File: src/rtl/mul_share_arbiter.sv
// Round-robin sharing of one iterative val/rdy multiplier among NREQ requesters.
// One operation in flight; the product is routed back to the requester that issued it.

module mul_share_lane #(
    parameter int IW  = 2,
    parameter int IDX = 0
) (
    input  logic [IW-1:0] grant,
    input  logic [IW-1:0] owner,
    input  logic          grant_en,
    input  logic          resp_en,
    output logic          req_rdy,
    output logic          resp_val
);
    assign req_rdy  = grant_en && (grant == IW'(IDX));
    assign resp_val = resp_en && (owner == IW'(IDX));
endmodule

module mul_share_arbiter #(
    parameter int N    = 6,
    parameter int NREQ = 4,
    parameter int IW   = $clog2(NREQ)
) (
    input  logic              clk,
    input  logic              rst_n,
    input  logic [NREQ-1:0]   req_val,
    output logic [NREQ-1:0]   req_rdy,
    input  logic [NREQ*N-1:0] req_a,
    input  logic [NREQ*N-1:0] req_b,
    output logic [NREQ-1:0]   resp_val,
    input  logic [NREQ-1:0]   resp_rdy,
    output logic [N-1:0]      resp_c,
    output logic              mul_recv_val,
    input  logic              mul_recv_rdy,
    output logic [N-1:0]      mul_a,
    output logic [N-1:0]      mul_b,
    input  logic              mul_send_val,
    output logic              mul_send_rdy,
    input  logic [N-1:0]      mul_c,
    output logic              busy,
    output logic [IW-1:0]     owner
);
    typedef enum logic [1:0] {IDLE, ISSUE, WAIT, RESP} state_t;

    state_t        state, state_nx;
    logic [IW-1:0] ptr, g, idx;
    logic          any, accept, grant_en, resp_en;
    logic [N-1:0]  a_r, b_r, c_r;

    // Scan downward so the index closest to ptr is the last (winning) assignment.
    always_comb begin
        g   = '0;
        idx = '0;
        any = 1'b0;
        for (int k = NREQ - 1; k >= 0; k--) begin
            idx = IW'((int'(ptr) + k) % NREQ);
            if (req_val[idx]) begin
                g   = idx;
                any = 1'b1;
            end
        end
    end

    always_ff @(posedge clk or negedge rst_n) begin
        if (!rst_n) state <= IDLE;
        else        state <= state_nx;
    end

    always_comb begin
        state_nx     = state;
        busy         = 1'b1;
        accept       = 1'b0;
        mul_recv_val = 1'b0;
        mul_send_rdy = 1'b0;
        resp_en      = 1'b0;
        case (state)
            IDLE: begin
                busy   = 1'b0;
                accept = any;
                if (any) state_nx = ISSUE;
            end
            ISSUE: begin
                mul_recv_val = 1'b1;
                if (mul_recv_rdy) state_nx = WAIT;
            end
            WAIT: begin
                mul_send_rdy = 1'b1;
                if (mul_send_val) state_nx = RESP;
            end
            RESP: begin
                resp_en = 1'b1;
                if (resp_rdy[owner]) state_nx = IDLE;
            end
            default: state_nx = IDLE;
        endcase
    end

    // req_rdy is combinational from req_val; gate it so it reads 0 while held in reset.
    assign grant_en = accept && rst_n;

    always_ff @(posedge clk or negedge rst_n) begin
        if (!rst_n) begin
            ptr   <= '0;
            owner <= '0;
            a_r   <= '0;
            b_r   <= '0;
            c_r   <= '0;
        end else begin
            if (accept) begin
                a_r   <= req_a[g*N +: N];
                b_r   <= req_b[g*N +: N];
                owner <= g;
                ptr   <= IW'((int'(g) + 1) % NREQ);
            end
            if (state == WAIT && mul_send_val) c_r <= mul_c;
        end
    end

    assign mul_a  = a_r;
    assign mul_b  = b_r;
    assign resp_c = c_r;

    for (genvar i = 0; i < NREQ; i++) begin : g_lane
        mul_share_lane #(.IW(IW), .IDX(i)) u_lane (
            .grant    (g),
            .owner    (owner),
            .grant_en (grant_en),
            .resp_en  (resp_en),
            .req_rdy  (req_rdy[i]),
            .resp_val (resp_val[i])
        );
    end
endmodule
File: config.mk
export PLATFORM = asap7
export DESIGN_NAME = mul_share_arbiter
export DESIGN_NICKNAME = d
export VERILOG_FILES = /design/src/rtl/mul_share_arbiter.sv
export SDC_FILE = /design/constraint.sdc
export NUM_CORES = 1
export LEC_CHECK = 0
export ABC_AREA = 0
export BUFFER_PORTS_ARGS = -buffer_cell BUFx2_ASAP7_75t_R
export CAP_MARGIN = 15
export CORE_MARGIN = 2
export CORE_UTILIZATION = 54
export CORNER = TC
export DETAILED_ROUTE_END_ITERATION = 10
export PLACE_DENSITY = 0.88
export SLEW_MARGIN = 10
export SYNTH_ARGS = -nofsm -noshare
export SYNTH_HDL_FRONTEND = slang
export SYNTH_SLANG_ARGS = --single-unit
File: constraint.sdc
# times in ps, capacitances in fF
create_clock -name clk -period 925 [get_ports clk]
set_clock_uncertainty 10 [all_clocks]
set_input_delay 92.5 -clock clk [delete_from_list [all_inputs] [get_ports clk]]
set_output_delay 92.5 -clock clk [all_outputs]
set_load 5 [all_outputs]
==> results of run 1 <==
layer usage:
layer / global-route usage / share of wire / vias up
M1: - / - / 984
M2: 0.149 / 0.34 / 1312
M3: 0.125 / 0.41 / 218
M4: 0.0415 / 0.16 / 49
M5: 0.0381 / 0.095 / 0
M6: 0 / 0 / 0
M7: 0 / 0 / -
cells by family after synthesis:
logic type	share of synthesized area
and+or+nand+nor	0.119
DFF	0.311
other	0.00149
xor gates and xnor gates	0.00548
AOI/OAI and AO/OA	0.442
buffers and inverters	0.121
placed cells by master, fill, tap and decap left out, drive strengths merged:
cell type / netlist / layout
AND2: 5 / 5
NOR2: 9 / 9
NAND3: 1 / 1
OR4: 1 / 1
AO21: 25 / 25
AOI211: 1 / 1
AND3: 9 / 9
TIEHI: 1 / 24
OR2: 2 / 2
OA31: 12 / 12
OAI21: 2 / 2
OR3: 4 / 4
INV: 31 / 32
OA21: 15 / 15
AO221: 14 / 14
AOI221: 2 / 2
NAND2: 4 / 4
AND4: 3 / 3
OA211: 30 / 30
BUF: 27 / 99
DFFASRHQN: 24 / 24
AO22: 1 / 1
AOI21: 1 / 1
XNOR2: 1 / 1
final cells by class:
cell class | instances | area (µm²) | share of cell area
clock inverter | 1 | 0.0729 | 0.00198
timing repair buffer | 96 | 7.00 | 0.190
tap | 52 | 1.52 | 0.0411
sequential | 24 | 9.10 | 0.247
clock buffer | 3 | 0.219 | 0.00593
inverter | 31 | 1.36 | 0.0368
multi-input combinational | 142 | 16.6 | 0.449
tie | 24 | 1.05 | 0.0285
registers in the layout (all words and copies together) (netlist names):
signal / count
ptr: 2
state: 2
owner: 2
mul_a: 6
mul_b: 6
resp_c: 6
path summary, 6_finish.rpt:
path                                 startpoint                     to  slack (ps)  cells past startpoint
min in group clk                       mul_c[4]  resp_c[4]$_DFFE_PN0P_          43                      2
hold / removal                            rst_n  resp_c[3]$_DFFE_PN0P_          41                      1
setup reg to reg             ptr[1]$_DFFE_PN0P_   mul_a[5]$_DFFE_PN0P_         544                      5
max in group asynchronous                 rst_n     ptr[0]$_DFFE_PN0P_         833                      1
hold reg to reg            mul_b[3]$_DFFE_PN0P_   mul_b[3]$_DFFE_PN0P_          63                      2
setup / recovery             ptr[1]$_DFFE_PN0P_             req_rdy[2]         401                      6
worst register-to-register path: stages (launching register included):
cell and delay, ps:
DFFASRHQNx1 97, INVx1 36, AND4x1 84, OR3x1 75
AO21x1 38, AO221x1 27
power groups by stage:
stage               combinational (mW)  clock [mW]  sequential [mW]
floorplan                        0.134           0           0.0589
global placement                 0.150           0           0.0658
detailed placement               0.151           0           0.0663
CTS                              0.152      0.0140           0.0650
global route                     0.157      0.0150           0.0662
finish                           0.151      0.0140           0.0650
through the flow:
| stage | cells | cell area, µm² | hold WS, ps | util |
|---|---|---|---|---|
| floorplan | 248 | 30.3 | 61.3 | - |
| detailed placement | 369 | 36.6 | 65.2 | 0.715 |
| CTS | 373 | 36.9 | 42.9 | 0.721 |
| global placement | 369 | 36.6 | 64.7 | 0.715 |
| global route | 373 | 36.9 | 40.7 | 0.721 |
| finish | 373 | 36.9 | 40.8 | 0.721 |
==> impl_metrics.toml, run 1 <==
[placed_design]
place_congestion = 0.555
place_ws_ps = 439
dp_hpwl_um = 650
io_buffers = 96

[yosys]
synth_seq_area_share = 0.311
synth-seq-cells = 24
synth.distinct_cells = 27
postSynth.asyncResetShare = 1.00
avgSynthCellArea_um2 = 0.130
synth_area_leaders = "DFFASRHQNx1 31%, OA211x2 12%, OA31x2 9.0%, AO21x1 7.5%, AO221x1 7.0%"
synth_top_area_share = 0.311
ys.flop_type = "DFFASRHQNx1"
syn_inst = 225
synthesis.area_um2 = 29.3
synth_common_cells = "31 x INVx1, 30 x OA211x2, 25 x AO21x1"
synth.most_common_cell = "INVx1"
synth_area_leader_cell = "DFFASRHQNx1"
yosysWarnings = 1

[global_route]
grt_overflow = 0
grt_max_degree = 29
grt_usage = 0.0716
grt_pass1_wl_mm = 1.17
grt_pass1_vias = 2310

[worst_setup_path]
cp_num_buf_inv = 2
path_cells = "INVx1 > AND4x1 > OR3x1 > NOR2x1 > AND3x1 > BUFx2"
critPathArrivalTime_ps = 421
start_kind = "flop"
slowest_stage = "DFFASRHQNx1"
critPathRequiredTime_ps = 823
path_delay_family = "simple AND/OR/NAND/NOR gates"
cp-end-kind = "output port"
slowest_delay_ps = 97
critPathKind = "reg -> out"
cp_max_fo = 15

[power]
p_sw_frac = 0.471
p_sw_mw = 0.108
internal_power_mw = 0.121
power_density_nw_per_um2 = 6220
p_total_mw = 0.230
seqPwrFrac = 0.283
combinationalPowerShare = 0.656
leakage_nw = 25.2
clock_power_share = 0.061
ir_drop_v = 0.00140

[floorplan]
die_h_um = 11.4
rows = 26
core-area_um2 = 51.2
io_pins = 97
dieArea_um2 = 129
die_w_um = 11.4
start_util = 0.572

[clock_network]
clockRootBuffer = "BUFx2"
cts_inserted_buffers = 3
clock_path_buffers = 2
cts_tree = "built"
post_cts_resized = 0
clk_latency_ps = 51
htreeDepth = 1
postCtsSetupRepairBufs = 0
hold_buffers = 0
cts.clk_slew.worst_paths_ps = 46
clkSinkCount = 24

[timing]
slew_viol_final = 0
setup_ws_ps = 401
final-setup-viol-count = 0
fmax_mhz = 1910
hold_violations = 0
fin_crit_ps = 524
fin_crit_sh = 0.566
relSlewSlack = 0.493
worst_pin_slew_ps = 162
rsz0062_at_grt = "false"
tns_ps = 0

[route]
first_pass_iters = 4
wl_per_cell_um = 2.12
route.vias.total = 2563
m3WireLength_um = 323
drc_errors = 0
postRouteAntennaNets = 0
routed_via_density = 6.87
wl_m4_um = 125
routed_wl_um = 790
wl_m2_um = 265
drt_iter0_markers = 75

[finish]
areaGrowthSynthToFinish_pct = 26.1
fillers = 299
nNetsFinal = 388
drive_gt1_frac = 0.517
num_antenna_cells = 0

[worst_hold_path]
hold_path.class = "in -> async"

[job]
max_cap_viol_count = 0

[status]
status = "finished, final reports clean"
No activity file was read; power rests on OpenSTA's default activity.
==> run 2: changes to the inputs <==
--- a/config.mk
+++ b/config.mk
@@ -9,10 +9,10 @@
 export BUFFER_PORTS_ARGS = -buffer_cell BUFx2_ASAP7_75t_R
 export CAP_MARGIN = 15
 export CORE_MARGIN = 2
-export CORE_UTILIZATION = 54
+export CORE_UTILIZATION = 45
 export CORNER = TC
 export DETAILED_ROUTE_END_ITERATION = 10
-export PLACE_DENSITY = 0.88
+export PLACE_DENSITY = 0.79
 export SLEW_MARGIN = 10
 export SYNTH_ARGS = -nofsm -noshare
 export SYNTH_HDL_FRONTEND = slang
==> constraint.sdc (replaced) <==
# times in ps, capacitances in fF
create_clock -name clk -period 450 [get_ports clk]
set_clock_uncertainty 10 [all_clocks]
set_input_delay 45 -clock clk [delete_from_list [all_inputs] [get_ports clk]]
set_output_delay 45 -clock clk [all_outputs]
set_load 5 [all_outputs]
==> impl_metrics.toml, run 2 (same netlist as run 1, synthesis figures left out) <==
[timing]
fin_crit_ps = 378
fin_crit_sh = 0.841
final-setup-viol-count = 0
relSlewSlack = 0.610
holdWs_ps = 9.67
worst_pin_slew_ps = 125
tns_ps = 0
fmax_mhz = 2640
slew_viol_final = 0
rsz0062_at_grt = "false"
hold_violations = 0

[clock_network]
clk_latency_ps = 49
clockRootBuffer = "BUFx2"
cts_tree = "built"
htreeDepth = 1
cts_inserted_buffers = 3
clock_path_buffers = 2
post_cts_resized = 0
hold_buffers = 7
postCtsSetupRepairBufs = 0
cts.clk_slew.worst_paths_ps = 42
clkSinkCount = 24

[worst_setup_path]
start_kind = "flop"
regToRegSetupSlack_ps = 139
r2r_start = "ptr[1]$_DFFE_PN0P_"
slowest_delay_ps = 96
slowest_stage = "DFFASRHQNx1"
critPathArrivalTime_ps = 323
ff2ff_path_depth = 6
cp-end-kind = "output port"
path_delay_family = "flip-flops"
cp_num_buf_inv = 2
r2r_end = "mul_b[3]$_DFFE_PN0P_"
critPathKind = "reg -> out"
critPathRequiredTime_ps = 395
path_cells = "AO21x1 > NAND2x1 > BUFx3 > OA21x2 > AND4x1 > BUFx2"
cp.depth = 6
cp_max_fo = 25

[power]
combinationalPowerShare = 0.661
power_density_nw_per_um2 = 12500
seqPwrFrac = 0.280
p_sw_frac = 0.467
internal_power_mw = 0.254
p_sw_mw = 0.223
ir_drop_v = 0.00227
clock_power_share = 0.059
leakage_nw = 26.5
p_total_mw = 0.477

[global_route]
grt_pass1_vias = 2428
grt_pass1_wl_mm = 1.26
grt_usage = 0.0660
grt_overflow = 0
grt_max_degree = 29

[floorplan]
rows = 29
io_pins = 97
die_h_um = 12.1
start_util = 0.468
core-area_um2 = 62.6
die_w_um = 12.1
dieArea_um2 = 146

[route]
drc_errors = 0
routed_wl_um = 821
postRouteAntennaNets = 0
route.vias.total = 2598
drt_iter0_markers = 129
first_pass_iters = 4
wl_per_cell_um = 2.09
routed_via_density = 6.63

[placed_design]
place_congestion = 0.559
dp_hpwl_um = 667
io_buffers = 96

[worst_hold_path]
hold_path.class = "in -> async"

[finish]
drive_gt1_frac = 0.536
fillers = 387
ff_latch_area_um2 = 9.10
num_antenna_cells = 0
areaGrowthSynthToFinish_pct = 30.2
mostFrequentLayoutCells = "106 x BUFx2, 31 x INVx1, 30 x OA211x2"
final_common_cell = "BUFx2"
nNetsFinal = 401
fin_util = 0.609
multi_input_area_um2 = 16.6

[status]
status = "finished, final reports clean"

[job]
max_cap_viol_count = 0
run 2: changes by cell type in the layout (fill, tap and decap cells not counted), sizes merged:
cell  previous run  this run
BUF             99       112
run 2: area by class of cell:
| type | instances | area share |
|---|---|---|
| clock buffer | 3 | 0.00574 |
| clock inverter | 1 | 0.00191 |
| inverter | 31 | 0.0356 |
| multi-input combinational | 142 | 0.435 |
| sequential | 24 | 0.239 |
| tap | 58 | 0.0444 |
| tie | 24 | 0.0276 |
| timing repair buffer | 109 | 0.211 |
run 2: layer usage:
layer | wire length (µm) | global-route usage
M2 | 299 | 0.140
M3 | 342 | 0.115
M4 | 125 | 0.0437
M5 | 52 | 0.0280
M6 | 0 | 0
M7 | 0 | 0
run 2: power groups by stage:
stage | logic [mW] | clock network [mW] | registers, mW
floorplan | 0.276 | 0 | 0.121
global placement | 0.315 | 0 | 0.135
detailed placement | 0.317 | 0 | 0.136
CTS | 0.318 | 0.0289 | 0.134
global route | 0.331 | 0.0307 | 0.136
finish | 0.315 | 0.0282 | 0.134
run 2: worst register-to-register path: stages, from the launching register on:
cell and delay (ps):
DFFASRHQNx1 96, INVx1 35, AND4x1 40, BUFx3 35
OA31x2 39, OA21x2 21, AO221x1 20
run 2: metrics by stage:
stage | std cells | worst slack [ps] | area, µm²
2_1_floorplan | 248 | 116 | 30.3
3_3_place_gp | 381 | 137 | 37.3
3_5_place_dp | 381 | 135 | 37.3
4_1_cts | 392 | 70.3 | 38.1
5_1_grt | 392 | 60.7 | 38.1
6_report | 392 | 71.7 | 38.1
run 2: worst max path at each step:
| stage | slack, ps | end | startpoint |
|---|---|---|---|
| after global placement | 137 | req_rdy[0] | ptr[1]$_DFFE_PN0P_ |
| after global routing | 61 | req_rdy[3] | ptr[0]$_DFFE_PN0P_ |
| after floorplan | 116 | req_rdy[2] | ptr[0]$_DFFE_PN0P_ |
| after detailed placement | 135 | req_rdy[3] | ptr[0]$_DFFE_PN0P_ |
| after CTS | 70 | req_rdy[3] | ptr[0]$_DFFE_PN0P_ |
| final | 72 | req_rdy[3] | ptr[0]$_DFFE_PN0P_ |
==> run 3: changes to the inputs <==
==> constraint.sdc (replaced) <==
# times in ps, capacitances in fF
create_clock -name clk -period 340 [get_ports clk]
set_clock_uncertainty 10 [all_clocks]
set_input_delay 34 -clock clk [delete_from_list [all_inputs] [get_ports clk]]
set_output_delay 34 -clock clk [all_outputs]
set_load 5 [all_outputs]
==> impl_metrics.toml, run 3 (same netlist as run 1, synthesis figures left out) <==
[timing]
fin_crit_ps = 339
fmax_mhz = 2950
slew_viol_final = 0
rsz0062_at_grt = "true"
holdWs_ps = -0.226
worst_pin_slew_ps = 123
fin_crit_sh = 0.998
hold_violations = 1
setup_ws_ps = 0.790
final-setup-viol-count = 0
relSlewSlack = 0.616

[finish]
final_common_cell = "BUFx2"
num_antenna_cells = 0
mostFrequentLayoutCells = "103 x BUFx2, 31 x INVx1, 30 x OA211x2"
nNetsFinal = 409
drive_gt1_frac = 0.547
fin_area_um2 = 38.9
areaGrowthSynthToFinish_pct = 33.1

[global_route]
grt_max_degree = 29
grt_overflow = 0
grt_pass1_wl_mm = 1.29
grt_pass1_vias = 2445
grt_usage = 0.0663

[worst_setup_path]
critPathRequiredTime_ps = 296
cp_num_buf_inv = 1
critPathKind = "reg -> out"
path_cells = "AND3x1 > AO221x1 > OR3x1 > NOR2x1 > AND3x1 > BUFx3"
ff2ff_path_depth = 6
start_kind = "flop"
critPathArrivalTime_ps = 295
cp-end-kind = "output port"
r2r_start = "ptr[1]$_DFFE_PN0P_"
critPathLaunch = "ptr[1]$_DFFE_PN0P_"
cp_max_fo = 6
cp.depth = 6
critPathMostFrequentCell = "AND3x1"
slowest_delay_ps = 84
slowest_stage = "DFFASRHQNx1"
path_delay_family = "simple AND/OR/NAND/NOR gates"

[power]
leakage_nw = 27.7
combinationalPowerShare = 0.674
internal_power_mw = 0.359
ir_drop_v = 0.00328
power_density_nw_per_um2 = 17000
clock_power_share = 0.068
p_sw_frac = 0.456
p_sw_mw = 0.301
seqPwrFrac = 0.257

[route]
drc_errors = 0
route.vias.total = 2715
drt_iter0_markers = 76
first_pass_iters = 4
postRouteAntennaNets = 0
routed_via_density = 6.79
routed_wl_um = 834
wl_per_cell_um = 2.09

[floorplan]
rows = 29
dieArea_um2 = 146
core-area_um2 = 62.6
die_h_um = 12.1
io_pins = 97
start_util = 0.468
die_w_um = 12.1

[placed_design]
place_ws_ps = 35.1
dp_hpwl_um = 667
place_congestion = 0.543
place_area_um2 = 37.6
io_buffers = 96

[clock_network]
clk_latency_ps = 49
clkSinkCount = 24
clockRootBuffer = "BUFx2"
cts_inserted_buffers = 3
cts_tree = "built"
cts.clk_slew.worst_paths_ps = 42
clock_path_buffers = 2
htreeDepth = 1

[worst_hold_path]
hold_path.class = "in -> async"

[status]
failed_checks = "hold timing"
status = "finished, violations left"

[job]
max_cap_viol_count = 0
-- run 3: layout make-up --
class	instances	area [µm²]
fill	373	23.6
multi-input combinational	142	16.6
sequential	24	9.10
timing repair buffer	117	8.78
tap	58	1.69
inverter	31	1.36
tie	24	1.05
clock buffer	4	0.394
-- run 3: path summary, 6_finish.rpt --
path | end | slack [ps]
max in group asynchronous | mul_a[2]$_DFFE_PN0P_ | 289
min in group clk | resp_c[4]$_DFFE_PN0P_ | 3
setup / recovery | req_rdy[2] | 0.8
setup reg to reg | mul_b[4]$_DFFE_PN0P_ | 46
hold reg to reg | mul_b[0]$_DFFE_PN0P_ | 63
hold / removal | state[1]$_DFFE_PN0P_ | -0.2
-- run 3: per-stage QoR --
stage | util | total power [mW] | instances | setup TNS (ps)
2_1_floorplan | - | 0.525 | 248 | 0
3_3_place_gp | 0.600 | 0.602 | 384 | 0
3_5_place_dp | 0.600 | 0.607 | 384 | 0
4_1_cts | 0.618 | 0.656 | 397 | 0
5_1_grt | 0.622 | 0.686 | 400 | -11.8
6_report | 0.622 | 0.661 | 400 | 0
-- run 3: routing by layer --
| metal | wire (µm) | up-vias | GRT usage |
|---|---|---|---|
| M1 | - | 1026 | - |
| M2 | 313 | 1442 | 0.142 |
| M3 | 346 | 205 | 0.118 |
| M4 | 130 | 42 | 0.0437 |
| M5 | 43 | 0 | 0.0230 |
| M6 | 0 | 0 | 0 |
| M7 | 0 | - | 0 |
-- run 3: repair_timing --
action,CTS,global route
hold endpoints to repair,30,0
gates resized for setup,1,2
setup buffers,2,3
pin swaps,0,2
hold buffers,7,0
endpoints found under the setup margin,4,4
-- run 3: power groups by stage --
stage               Clock (mW)  Combinational [mW]  Sequential [mW]
floorplan                    0               0.365            0.160
global placement             0               0.427            0.174
detailed placement           0               0.431            0.176
CTS                     0.0455               0.440            0.170
global route            0.0474               0.466            0.173
finish                  0.0451               0.445            0.170
